==> config.mk <==
export PLATFORM = asap7
export DESIGN_NAME = async_fifo_read_drainer_flat
export DESIGN_NICKNAME = d
export VERILOG_FILES = /design/src/rtl/async_fifo_read_drainer_if.sv /design/src/rtl/async_fifo_read_drainer.sv /design/src/flat_wrapper.sv
export SDC_FILE = /design/constraint.sdc
export NUM_CORES = 1
export LEC_CHECK = 0
export BUFFER_PORTS_ARGS = -buffer_cell BUFx2_ASAP7_75t_R
export CORE_MARGIN = 1
export CORE_UTILIZATION = 25
export CORNER = WC
export DETAILED_ROUTE_END_ITERATION = 8
export PLACE_DENSITY = 0.54
export SLEW_MARGIN = 10
export SYNTH_ARGS = -nofsm -noshare
export SYNTH_HDL_FRONTEND = slang
export SYNTH_SLANG_ARGS = --single-unit
==> constraint.sdc <==
# times in ps, capacitances in fF
create_clock -name rclk -period 910 [get_ports rclk]
set_input_delay 45.5 -clock rclk [delete_from_list [all_inputs] [get_ports rclk]]
set_output_delay 45.5 -clock rclk [all_outputs]
set_load 1 [all_outputs]
==> src/rtl/async_fifo_read_drainer_if.sv <==
// FIFO read-port and output-stream signals of the read drainer.
// master = drainer side, slave = FIFO/downstream side.
interface async_fifo_read_drainer_if #(
  parameter int DW = 9
) ();
  logic [DW-1:0] data_read;
  logic          rempty;
  logic          wHalf_empty;
  logic          read_enable;
  logic [DW-1:0] m_data;
  logic          m_valid;
  logic          m_ready;

  modport master (
    input  data_read, rempty, wHalf_empty, m_ready,
    output read_enable, m_data, m_valid
  );

  modport slave (
    output data_read, rempty, wHalf_empty, m_ready,
    input  read_enable, m_data, m_valid
  );
endinterface

==> src/rtl/async_fifo_read_drainer.sv <==
// Read-side drainer for the async FIFO: batches reads, absorbs the one-cycle
// read latency in a skid buffer and delivers words on a valid/ready stream.
//
// state   | meaning
// S_IDLE  | waiting for half-full FIFO or flush timeout
// S_DRAIN | issuing reads while FIFO non-empty and buffer has room
module async_fifo_read_drainer #(
  parameter int DW            = 9,
  parameter int BUF_DEPTH     = 4,
  parameter int FLUSH_TIMEOUT = 16,
  parameter int CNT_W         = 16
) (
  input  logic                         rclk,
  input  logic                         rrst,
  input  logic                         en,
  async_fifo_read_drainer_if.master    bus,
  output logic                         busy,
  output logic [CNT_W-1:0]             rd_count
);
  localparam int OCC_W  = $clog2(BUF_DEPTH + 1);
  localparam int PTR_W  = (BUF_DEPTH > 1) ? $clog2(BUF_DEPTH) : 1;
  localparam int IDLE_W = $clog2(FLUSH_TIMEOUT + 1);
  localparam logic [IDLE_W-1:0] IDLE_LAST = IDLE_W'(FLUSH_TIMEOUT - 1);
  localparam logic [PTR_W-1:0]  PTR_LAST  = PTR_W'(BUF_DEPTH - 1);
  localparam logic [OCC_W:0]    DEPTH_C   = (OCC_W + 1)'(BUF_DEPTH);

  typedef enum logic {S_IDLE, S_DRAIN} state_t;

  state_t            r_state;
  state_t            w_state_nxt;
  logic [IDLE_W-1:0] r_idle_cnt;
  logic [OCC_W-1:0]  r_occ;
  logic              r_inflight;
  logic [PTR_W-1:0]  r_head;
  logic [PTR_W-1:0]  r_tail;
  logic [DW-1:0]     r_buf [BUF_DEPTH];
  logic [CNT_W-1:0]  r_rd_count;

  logic w_have_data;
  logic w_busy;
  logic w_read_enable;
  logic w_push;
  logic w_pop;

  function automatic logic [PTR_W-1:0] f_next(input logic [PTR_W-1:0] p);
    return (p == PTR_LAST) ? '0 : p + PTR_W'(1);
  endfunction

  assign w_have_data = en && !bus.rempty;

  always_ff @(posedge rclk) begin
    if (rrst) r_state <= S_IDLE;
    else      r_state <= w_state_nxt;
  end

  always_comb begin
    w_state_nxt = r_state;
    case (r_state)
      S_IDLE:  if (w_have_data && (!bus.wHalf_empty || r_idle_cnt == IDLE_LAST))
                 w_state_nxt = S_DRAIN;
      S_DRAIN: if (!w_have_data) w_state_nxt = S_IDLE;
      default: w_state_nxt = S_IDLE;
    endcase
  end

  // Reads count the word still in flight so the buffer can never overflow.
  always_comb begin
    w_busy        = (r_state == S_DRAIN);
    w_read_enable = w_busy && w_have_data &&
                    (({1'b0, r_occ} + (OCC_W + 1)'(r_inflight)) < DEPTH_C);
  end

  always_ff @(posedge rclk) begin
    if (rrst)
      r_idle_cnt <= '0;
    else if (r_state == S_IDLE && w_state_nxt == S_IDLE && w_have_data && bus.wHalf_empty)
      r_idle_cnt <= r_idle_cnt + IDLE_W'(1);
    else
      r_idle_cnt <= '0;
  end

  assign w_push = r_inflight;
  assign w_pop  = (r_occ != '0) && bus.m_ready;

  always_ff @(posedge rclk) begin
    if (rrst) begin
      r_inflight <= 1'b0;
      r_occ      <= '0;
      r_head     <= '0;
      r_tail     <= '0;
      r_rd_count <= '0;
      for (int i = 0; i < BUF_DEPTH; i++) r_buf[i] <= '0;
    end else begin
      r_inflight <= w_read_enable;
      if (w_push) begin
        r_buf[r_tail] <= bus.data_read;
        r_tail        <= f_next(r_tail);
      end
      if (w_pop) begin
        r_head     <= f_next(r_head);
        r_rd_count <= r_rd_count + CNT_W'(1);
      end
      case ({w_push, w_pop})
        2'b10:   r_occ <= r_occ + OCC_W'(1);
        2'b01:   r_occ <= r_occ - OCC_W'(1);
        default: r_occ <= r_occ;
      endcase
    end
  end

  assign bus.read_enable = w_read_enable;
  assign bus.m_valid     = (r_occ != '0);
  assign bus.m_data      = r_buf[r_head];
  assign busy            = w_busy;
  assign rd_count        = r_rd_count;
endmodule

==> src/flat_wrapper.sv <==
// flat-port wrapper written by rule: the top's interface ports become plain ports
module async_fifo_read_drainer_flat 
#(
  parameter int DW            = 9,
  parameter int BUF_DEPTH     = 4,
  parameter int FLUSH_TIMEOUT = 16,
  parameter int CNT_W         = 16
)
  (rclk, rrst, en, busy, rd_count, bus_data_read, bus_rempty, bus_wHalf_empty, bus_m_ready, bus_read_enable, bus_m_data, bus_m_valid);
  async_fifo_read_drainer_if #(.DW(DW)) bus_i ();
  input  logic rclk;
  input  logic rrst;
  input  logic en;
  output logic busy;
  output logic [CNT_W-1:0] rd_count;
  input wire logic [$bits(bus_i.data_read)-1:0] bus_data_read;
  input wire logic [$bits(bus_i.rempty)-1:0] bus_rempty;
  input wire logic [$bits(bus_i.wHalf_empty)-1:0] bus_wHalf_empty;
  input wire logic [$bits(bus_i.m_ready)-1:0] bus_m_ready;
  output wire logic [$bits(bus_i.read_enable)-1:0] bus_read_enable;
  output wire logic [$bits(bus_i.m_data)-1:0] bus_m_data;
  output wire logic [$bits(bus_i.m_valid)-1:0] bus_m_valid;
  assign bus_i.data_read = bus_data_read;
  assign bus_i.rempty = bus_rempty;
  assign bus_i.wHalf_empty = bus_wHalf_empty;
  assign bus_i.m_ready = bus_m_ready;
  assign bus_read_enable = bus_i.read_enable;
  assign bus_m_data = bus_i.m_data;
  assign bus_m_valid = bus_i.m_valid;
  async_fifo_read_drainer #(.DW(DW), .BUF_DEPTH(BUF_DEPTH), .FLUSH_TIMEOUT(FLUSH_TIMEOUT), .CNT_W(CNT_W)) u_core (.rclk(rclk), .rrst(rrst), .en(en), .bus(bus_i), .busy(busy), .rd_count(rd_count));
endmodule
==> impl_metrics.ini, run 1 <==
[drt]
wl_m3_microns = 395
viasPerCell = 6.11
drt-initial-drc-count = 35
totalWireLength_microns = 866
drt-pass1-iter-count = 2
wl_m2_microns = 382
wl_m4_microns = 64
wl_per_cell_microns = 1.73
dr_total_vias = 3055
drc = 0
ant_nets = 0

[finish]
fillers = 836
regArea_sq_um = 19.8
multi_input_area_sq_um = 22.0
area_growth_pct = 16.5
antennaDiodeCount = 0
nNetsFinal = 412
drive_above_1_share = 0.353

[die]
die_h_microns = 15.5
fp.coreArea_sq_um = 178
fp-row-count = 49
dieWidth_microns = 15.5
die-area_sq_um = 240
ios = 43
start_util = 0.256

[power]
pwr_density_cell_nw_per_um2 = 2510
ir_drop_mv = 0.597
leakage_nw = 725

[sta]
fmax_mhz = 2000
worstMarginPinSlew_ps = 248
holdWs_ps = 16.9
slew_viol_final = 0
fin_crit_sh = 0.548
slew_headroom = 0.225
min_period_ps = 499
setup_tns_ps = 0
finClkSkew_ps = 6.27
finalHoldViolCount = 0
grt_setup_unrepaired = false
finalSetupViolations = 0

[synthesis]
synth_comb_area_leader = compound AO/OA/AOI/OAI gates
synth_nets = 360
synth-xor-area-share = 0.0352
synth_top_area_cell = DFFHQNx1
yosysSeqAreaShare = 0.436
synthAdderAreaFrac = 0
synth_area_sq_um = 45.5
synth_area_leaders = DFFHQNx1 (44%), OAI21x1 (6.1%), AO22x1 (5.2%)
synth_top_area_frac = 0.436
yosysUniqueCellTypes = 29
syn_inst = 345
synth_area_per_cell_sq_um = 0.132
ys_warn_count = 1
synth_compound_gate_area_share = 0.265
synth-seq-cells = 68
synth-simple-area-share = 0.184

[status]
outcome = finished clean

[clocking]
clk_pin_slew_ps = 31
clk_latency_ps = 91
cts_tree = done
cts_buffers = 9
ctsResizeCount = 0
clk_path_buf_depth = 2
clock-sinks = 68
cts_max_level = 3
ctsRootBufferMaster = BUFx4

[worst_setup_path]
max_stage_delay_ps = 191
cp_cell_sequence = NAND2x1 -> OA211x2 -> AO21x1 -> BUFx2
cp-start-kind = flip-flop
critical_path_class = flip-flop to primary output
required_ps = 865
cp.arrival_ps = 453
slowest_stage = DFFHQNx2
end_kind = primary output
path_max_fanout = 36

[global_route]
grt_start_max_net_pins = 37
grt_first_pass_wirelength_mm = 1.39
overflow = 0
grt_pass1_vias = 2876
track_usage = 0.0449

[placed_design]
place_hpwl_microns = 599
io_buffers = 42
gp_congestion = 0.526

[job]
drv_cap = 0

[worst_hold_path]
hold_path_class = input port to flip-flop
path summary, 6_finish.rpt:
| kind | endpoint | slack, ps | startpoint | depth (start not counted) |
|---|---|---|---|---|
| setup / recovery | bus_m_data[5] | 411 | flip-flop | 4 |
| hold / removal | u_core.r_buf[3][5] | 17 | bus_data_read[5] | 3 |
| setup reg to reg | u_core.rd_count[12] | 491 | u_core.r_occ[0] | 5 |
| hold reg to reg | u_core.rd_count[9] | 85 | u_core.rd_count[9] | 1 |
power by group:
group	switching (mW)	internal [mW]	total (mW)
clock network	0.0227	0.0206	0.0434
registers	0.00240	0.0722	0.0748
logic	0.00718	0.00735	0.0151
cell usage in the layout, fill, tap and decap left out, drive strengths merged, types with 4 or more instances in the layout:
cell type,instances
OA211,9
DFFHQN,68
NOR2,18
OR2,4
AND4,5
NAND2,11
OR4,9
AO22,18
AOI21,4
AND3,13
OAI21,24
AND2,15
OA21,23
INV,56
AO21,23
BUF,72
OR3,9
XNOR2,7
stage by stage:
stage          cells  total power, mW  area, sq um  utilization  worst slack [ps]
2_1_floorplan    345           0.0884         45.5            -               536
3_3_place_gp     469           0.0919         50.2        0.282               459
3_5_place_dp     469           0.0921         50.2        0.282               455
4_1_cts          496            0.134         52.5        0.295               404
5_1_grt          500            0.138         53.0        0.298               378
6_report         500            0.133         53.0        0.298               411
per-layer routing:
metal  GRT usage  up-vias  share of wire
M5        0.0127        0          0.028
M1             -     1274              -
M3        0.0806      129           0.46
M7             0        -              0
M2         0.105     1629           0.44
M4        0.0221       23          0.074
M6             0        0              0
synth_stat cells:
library cell  instances
AND3x2                1
INVx4                 1
AND5x1                3
XNOR2x2               7
AND4x1                5
OR5x1                 1
OR2x2                 4
NOR3x1                2
OA21x2               23
OAI21x1              24
AO22x1               18
AO31x2                1
OR4x1                 9
INVx1                54
AO32x1                1
AOI21x1               4
AO21x1               22
AND2x2               15
OR3x1                 9
OA31x2                3
XOR2x2                3
BUFx2                12
AO21x2                1
NOR2x1               18
BUFx3                 4
NAND2x1              11
AND3x1               12
DFFHQNx1             68
OA211x2               9
worst max-delay path, delay by kind of cell (launching register included):
family,cells,cell delay (ps)
DFF,1,191
AOI/OAI and AO/OA,2,101
buffers and inverters,1,32
and+or+nand+nor,1,27
sequential cells by signal, summed over array words and instances, names as in the netlist, named ones only:
signal             flops
u_core.r_occ           3
u_core.r_inflight      1
u_core.r_head          2
u_core.rd_count       16
u_core.r_idle_cnt      5
u_core.r_tail          2
u_core.busy            1
u_core.r_buf          36
cells by family (layout without fill, tap and decap cells):
| kind of cell | Yosys count | in the layout |
|---|---|---|
| buffers and inverters | 71 | 128 |
| AOI/OAI and AO/OA | 106 | 106 |
| DFF | 68 | 68 |
| xor gates and xnor gates | 10 | 10 |
| and+or+nand+nor | 90 | 90 |
cell type report:
cell class	count	share of cell area
Inverter	55	0.0462
Clock buffer	15	0.0272
Tap cell	98	0.0539
Clock inverter	1	0.00138
Sequential cell	68	0.374
Multi-Input combinational cell	206	0.415
Timing Repair Buffer	57	0.0817
timing repair:
| action | in CTS | in global routing |
|---|---|---|
| setup buffers | 0 | 0 |
| hold endpoints to repair | 37 | 0 |
| hold buffers | 11 | 0 |
(Power assumes the default switching activity.)
==> run 2: changes to the inputs <==
Settings changed: PLACE_DENSITY 0.54 to 0.55.
Clock period 910 ps to 440 ps, I/O delays scaled along.
==> impl_metrics.ini, run 2 (synthesis gave the netlist of run 1 again) <==
[status]
outcome = finished clean

[worst_setup_path]
cp-start-kind = flip-flop
critical_path_class = flip-flop to primary output
end_kind = primary output
path_max_fanout = 36
cp.arrival_ps = 396
required_ps = 418

[worst_hold_path]
hold_path_class = input port to flip-flop

[sta]
slew_viol_final = 0
holdWs_ps = 7.72
fin_crit_sh = 0.949
worstMarginPinSlew_ps = 152
finalWorstSetupSlack_ps = 22.3
slew_headroom = 0.526
fmax_mhz = 2390
finalSetupViolations = 0
finClkSkew_ps = 4.96
min_period_ps = 418
grt_setup_unrepaired = false
setup_tns_ps = 0
finalHoldViolCount = 0

[finish]
final_common_cell = BUFx2
largest-register = u_core.r_buf
stdcell_area_sq_um = 54.2
mostFrequentLayoutCells = BUFx2 (73), DFFHQNx1 (67), INVx1 (54)
final_util = 0.305
nNetsFinal = 428
area_growth_pct = 19.0
largest_register_ffs = 36
stdcell_count = 516
drive_above_1_share = 0.378
antennaDiodeCount = 0

[power]
p_sw_frac = 0.247
pwr-share-clk = 0.339
comb_power_share = 0.125
p_total_mw = 0.284
ir_drop_mv = 1.41
leakage_nw = 740
p_sw_mw = 0.0701
p_int_mw = 0.213
pwr_density_cell_nw_per_um2 = 5240
seq_power_share = 0.535

[global_route]
track_usage = 0.0463
grt_first_pass_wirelength_mm = 1.44
top_usage_layer = M2
grt_use_m3 = 0.0824
m2_usage = 0.110
grt_pass1_vias = 2928
overflow = 0
grt_start_max_net_pins = 37
grt.m4_usage = 0.0252

[clocking]
cts_tree = done
cts_buffers = 9
clk_pin_slew_ps = 33
ctsRootBufferMaster = BUFx4
clock-sinks = 68
clk_path_buf_depth = 2
clk_latency_ps = 89
cts_setup_buffers = 0
cts_max_level = 3

[die]
die-area_sq_um = 240
start_util = 0.256
die_h_microns = 15.5
fp-row-count = 49
ios = 43
dieWidth_microns = 15.5
fp.coreArea_sq_um = 178

[drt]
wl_per_cell_microns = 1.72
drc = 0
ant_nets = 0
drt-pass1-iter-count = 3
viasPerCell = 6.07
drt-initial-drc-count = 109
dr_total_vias = 3131
totalWireLength_microns = 889

[placed_design]
io_buffers = 42
gp_congestion = 0.523
place_hpwl_microns = 617
placed_area_sq_um = 50.9
placed_cells = 478
dp_slack_ps = 50.3

[job]
drv_cap = 0
==> run 2: power by group through the flow <==
stage,sequential [mW],combinational [mW],clock [mW]
after global placement,0.158,0.0332,0
after global routing,0.152,0.0378,0.103
after floorplan,0.158,0.0242,0
after detailed placement,0.158,0.0331,0
after CTS,0.152,0.0358,0.0985
final,0.152,0.0356,0.0964
==> run 2: what timing repair did <==
item / 4_1_cts / 5_1_grt
hold buffers: 22 / 0
gates resized for setup: 0 / 0
hold endpoints to repair: 40 / 0
endpoints found under the setup margin: 0 / 0
==> run 2: final timing paths <==
kind	end	cells after the start	slack, ps	start
worst max-delay path	bus_m_data[5]	5	22	flip-flop
worst min register to register	u_core.rd_count[9]	1	86	u_core.rd_count[9]
worst min-delay path	u_core.r_idle_cnt[3]	3	8	rrst
worst max register to register	u_core.rd_count[12]	5	47	u_core.r_occ[1]
==> run 2: cell type report <==
type / instances / area (sq um)
clock buffers: 13 / 1.43
clock inverters: 3 / 0.219
inverters: 55 / 2.45
repair buffers: 73 / 5.37
well taps: 98 / 2.86
fillers: 821 / 124
flip-flops and latches: 68 / 19.8
multi-input cells: 206 / 22.0
==> run 2: metal layers <==
| layer | part of all wire | wire length (microns) | up-vias |
|---|---|---|---|
| M3 | 0.45 | 399 | 119 |
| M5 | 0.019 | 17 | 0 |
| M7 | 0 | 0 | - |
| M1 | - | - | 1306 |
| M2 | 0.45 | 402 | 1687 |
| M4 | 0.078 | 69 | 19 |
| M6 | 0 | 0 | 0 |
==> run 2: worst max-delay path, cell delays in order, from the launching register on <==
cell      delay (ps)
DFFHQNx2          83
BUFx5             71
NAND2x1           21
OA211x2           56
AO21x1            37
BUFx2             32
==> run 3: changes to the inputs <==
Settings changed: CORE_ASPECT_RATIO set to 1.4.
==> impl_metrics.ini, run 3 (synthesis gave the netlist of run 1 again) <==
[status]
outcome = finished clean

[sta]
slew_headroom = 0.528
setup_tns_ps = 0
fin_crit_sh = 0.935
fmax_mhz = 2430
holdWs_ps = 7.09
finalWorstSetupSlack_ps = 28.7
min_period_ps = 411
worstMarginPinSlew_ps = 151
grt_setup_unrepaired = false
finalHoldViolCount = 0
slew_viol_final = 0
finalSetupViolations = 0
finClkSkew_ps = 5.41

[clocking]
clk_pin_slew_ps = 33
ctsRootBufferMaster = BUFx4
clock-sinks = 68
cts_buffers = 9
cts_tree = done
ctsResizeCount = 0
clk_latency_ps = 91
clk_path_buf_depth = 2
cts_max_level = 3

[finish]
mostFrequentLayoutCells = BUFx2 (76), DFFHQNx1 (67), INVx1 (54)
final_common_cell = BUFx2
area_growth_pct = 21.2
antennaDiodeCount = 0
drive_above_1_share = 0.384
largest-register = u_core.r_buf
nNetsFinal = 432
stdcell_area_sq_um = 55.2
fillers = 854
largest_register_ffs = 36

[placed_design]
place_hpwl_microns = 620
io_buffers = 42
dp_slack_ps = 42.8
placed_area_sq_um = 51.7
gp_congestion = 0.520

[worst_setup_path]
r2r_end = u_core.rd_count[12]
path_max_fanout = 13
endpoint = bus_m_data[2]
reg2reg_depth = 5
cp-start-kind = flip-flop
r2r_start = u_core.r_occ[1]
required_ps = 418
slowest_stage = DFFHQNx2
end_kind = primary output
max_stage_delay_ps = 98
critical_path_class = flip-flop to primary output
reg2reg_setup_slack_ps = 38
cp_cell_sequence = BUFx3 -> NAND2x1 -> OA211x2 -> AO21x1 -> BUFx2
cp.arrival_ps = 389

[global_route]
grt_pass1_vias = 3100
grt_first_pass_wirelength_mm = 1.43
grt_start_max_net_pins = 24
overflow = 0
track_usage = 0.0469

[drt]
totalWireLength_microns = 890
wl_per_cell_microns = 1.65
viasPerCell = 5.95
dr_total_vias = 3200
drc = 0
ant_nets = 0
drt-initial-drc-count = 63
drt-pass1-iter-count = 2

[power]
p_sw_mw = 0.0693
leakage_nw = 751
seq_power_share = 0.528
p_int_mw = 0.218
comb_power_share = 0.125
pwr-share-clk = 0.347
p_sw_frac = 0.241
ir_drop_mv = 1.15
pwr_density_cell_nw_per_um2 = 5220

[die]
fp.coreArea_sq_um = 178
ios = 43
die_h_microns = 18.0
start_util = 0.256
fp-row-count = 58
dieWidth_microns = 13.4
die-area_sq_um = 241

[job]
drv_cap = 0

[worst_hold_path]
hold_path_class = input port to flip-flop
run 3: changes by cell type in the layout (fill, tap and decap cells not counted), sizes merged:
cell,previous run,this run
BUF,86,93
INV,58,55
run 3: final cells by class:
type	instances	area, sq um	share of cell area
Timing Repair Buffer	77	5.79	0.105
Tap cell	116	3.38	0.0613
Inverter	55	2.45	0.0444
Sequential cell	68	19.8	0.360
Clock buffer	16	1.69	0.0307
Multi-Input combinational cell	206	22.0	0.399
run 3: critical path: cells and delay by family (launching register included):
kind,cells,cell delay (ps)
buf+inv,2,89
compound gates,2,90
flops,1,98
simple gates,1,18
run 3: power groups by stage:
stage	registers, mW	logic, mW	clock network (mW)
floorplan	0.158	0.0242	0
CTS	0.152	0.0365	0.102
global placement	0.158	0.0333	0
global route	0.152	0.0381	0.107
detailed placement	0.158	0.0335	0
finish	0.152	0.0360	0.0998
run 3: worst min path at each step:
stage | startpoint | depth (start not counted) | slack, ps | endpoint
after floorplan | en | 1 | 26 | u_core.busy
after global placement | en | 2 | 57 | u_core.busy
after detailed placement | en | 2 | 58 | u_core.busy
after CTS | bus_m_ready | 4 | 3 | u_core.r_occ[2]
after global routing | bus_m_ready | 4 | 2 | u_core.r_occ[2]
final | bus_m_ready | 4 | 7 | u_core.r_occ[2]
run 3: layer usage:
layer / wire length, microns / track usage
M3: 419 / 0.0896
M7: 0 / 0
M5: 32 / 0.0210
M4: 65 / 0.0175
M2: 373 / 0.102
M6: 0 / 0
run 3: through the flow:
stage / utilization / power [mW] / std cells
floorplan: - / 0.182 / 345
global placement: 0.291 / 0.191 / 498
detailed placement: 0.291 / 0.191 / 498
CTS: 0.311 / 0.290 / 538
global route: 0.311 / 0.297 / 538
finish: 0.311 / 0.288 / 538
run 3: timing repair:
action | 4_1_cts | 5_1_grt
hold buffers | 23 | 0
endpoints found under the hold margin | 43 | 0
endpoints found under the setup margin | 4 | 0
setup buffers | 1 | 0
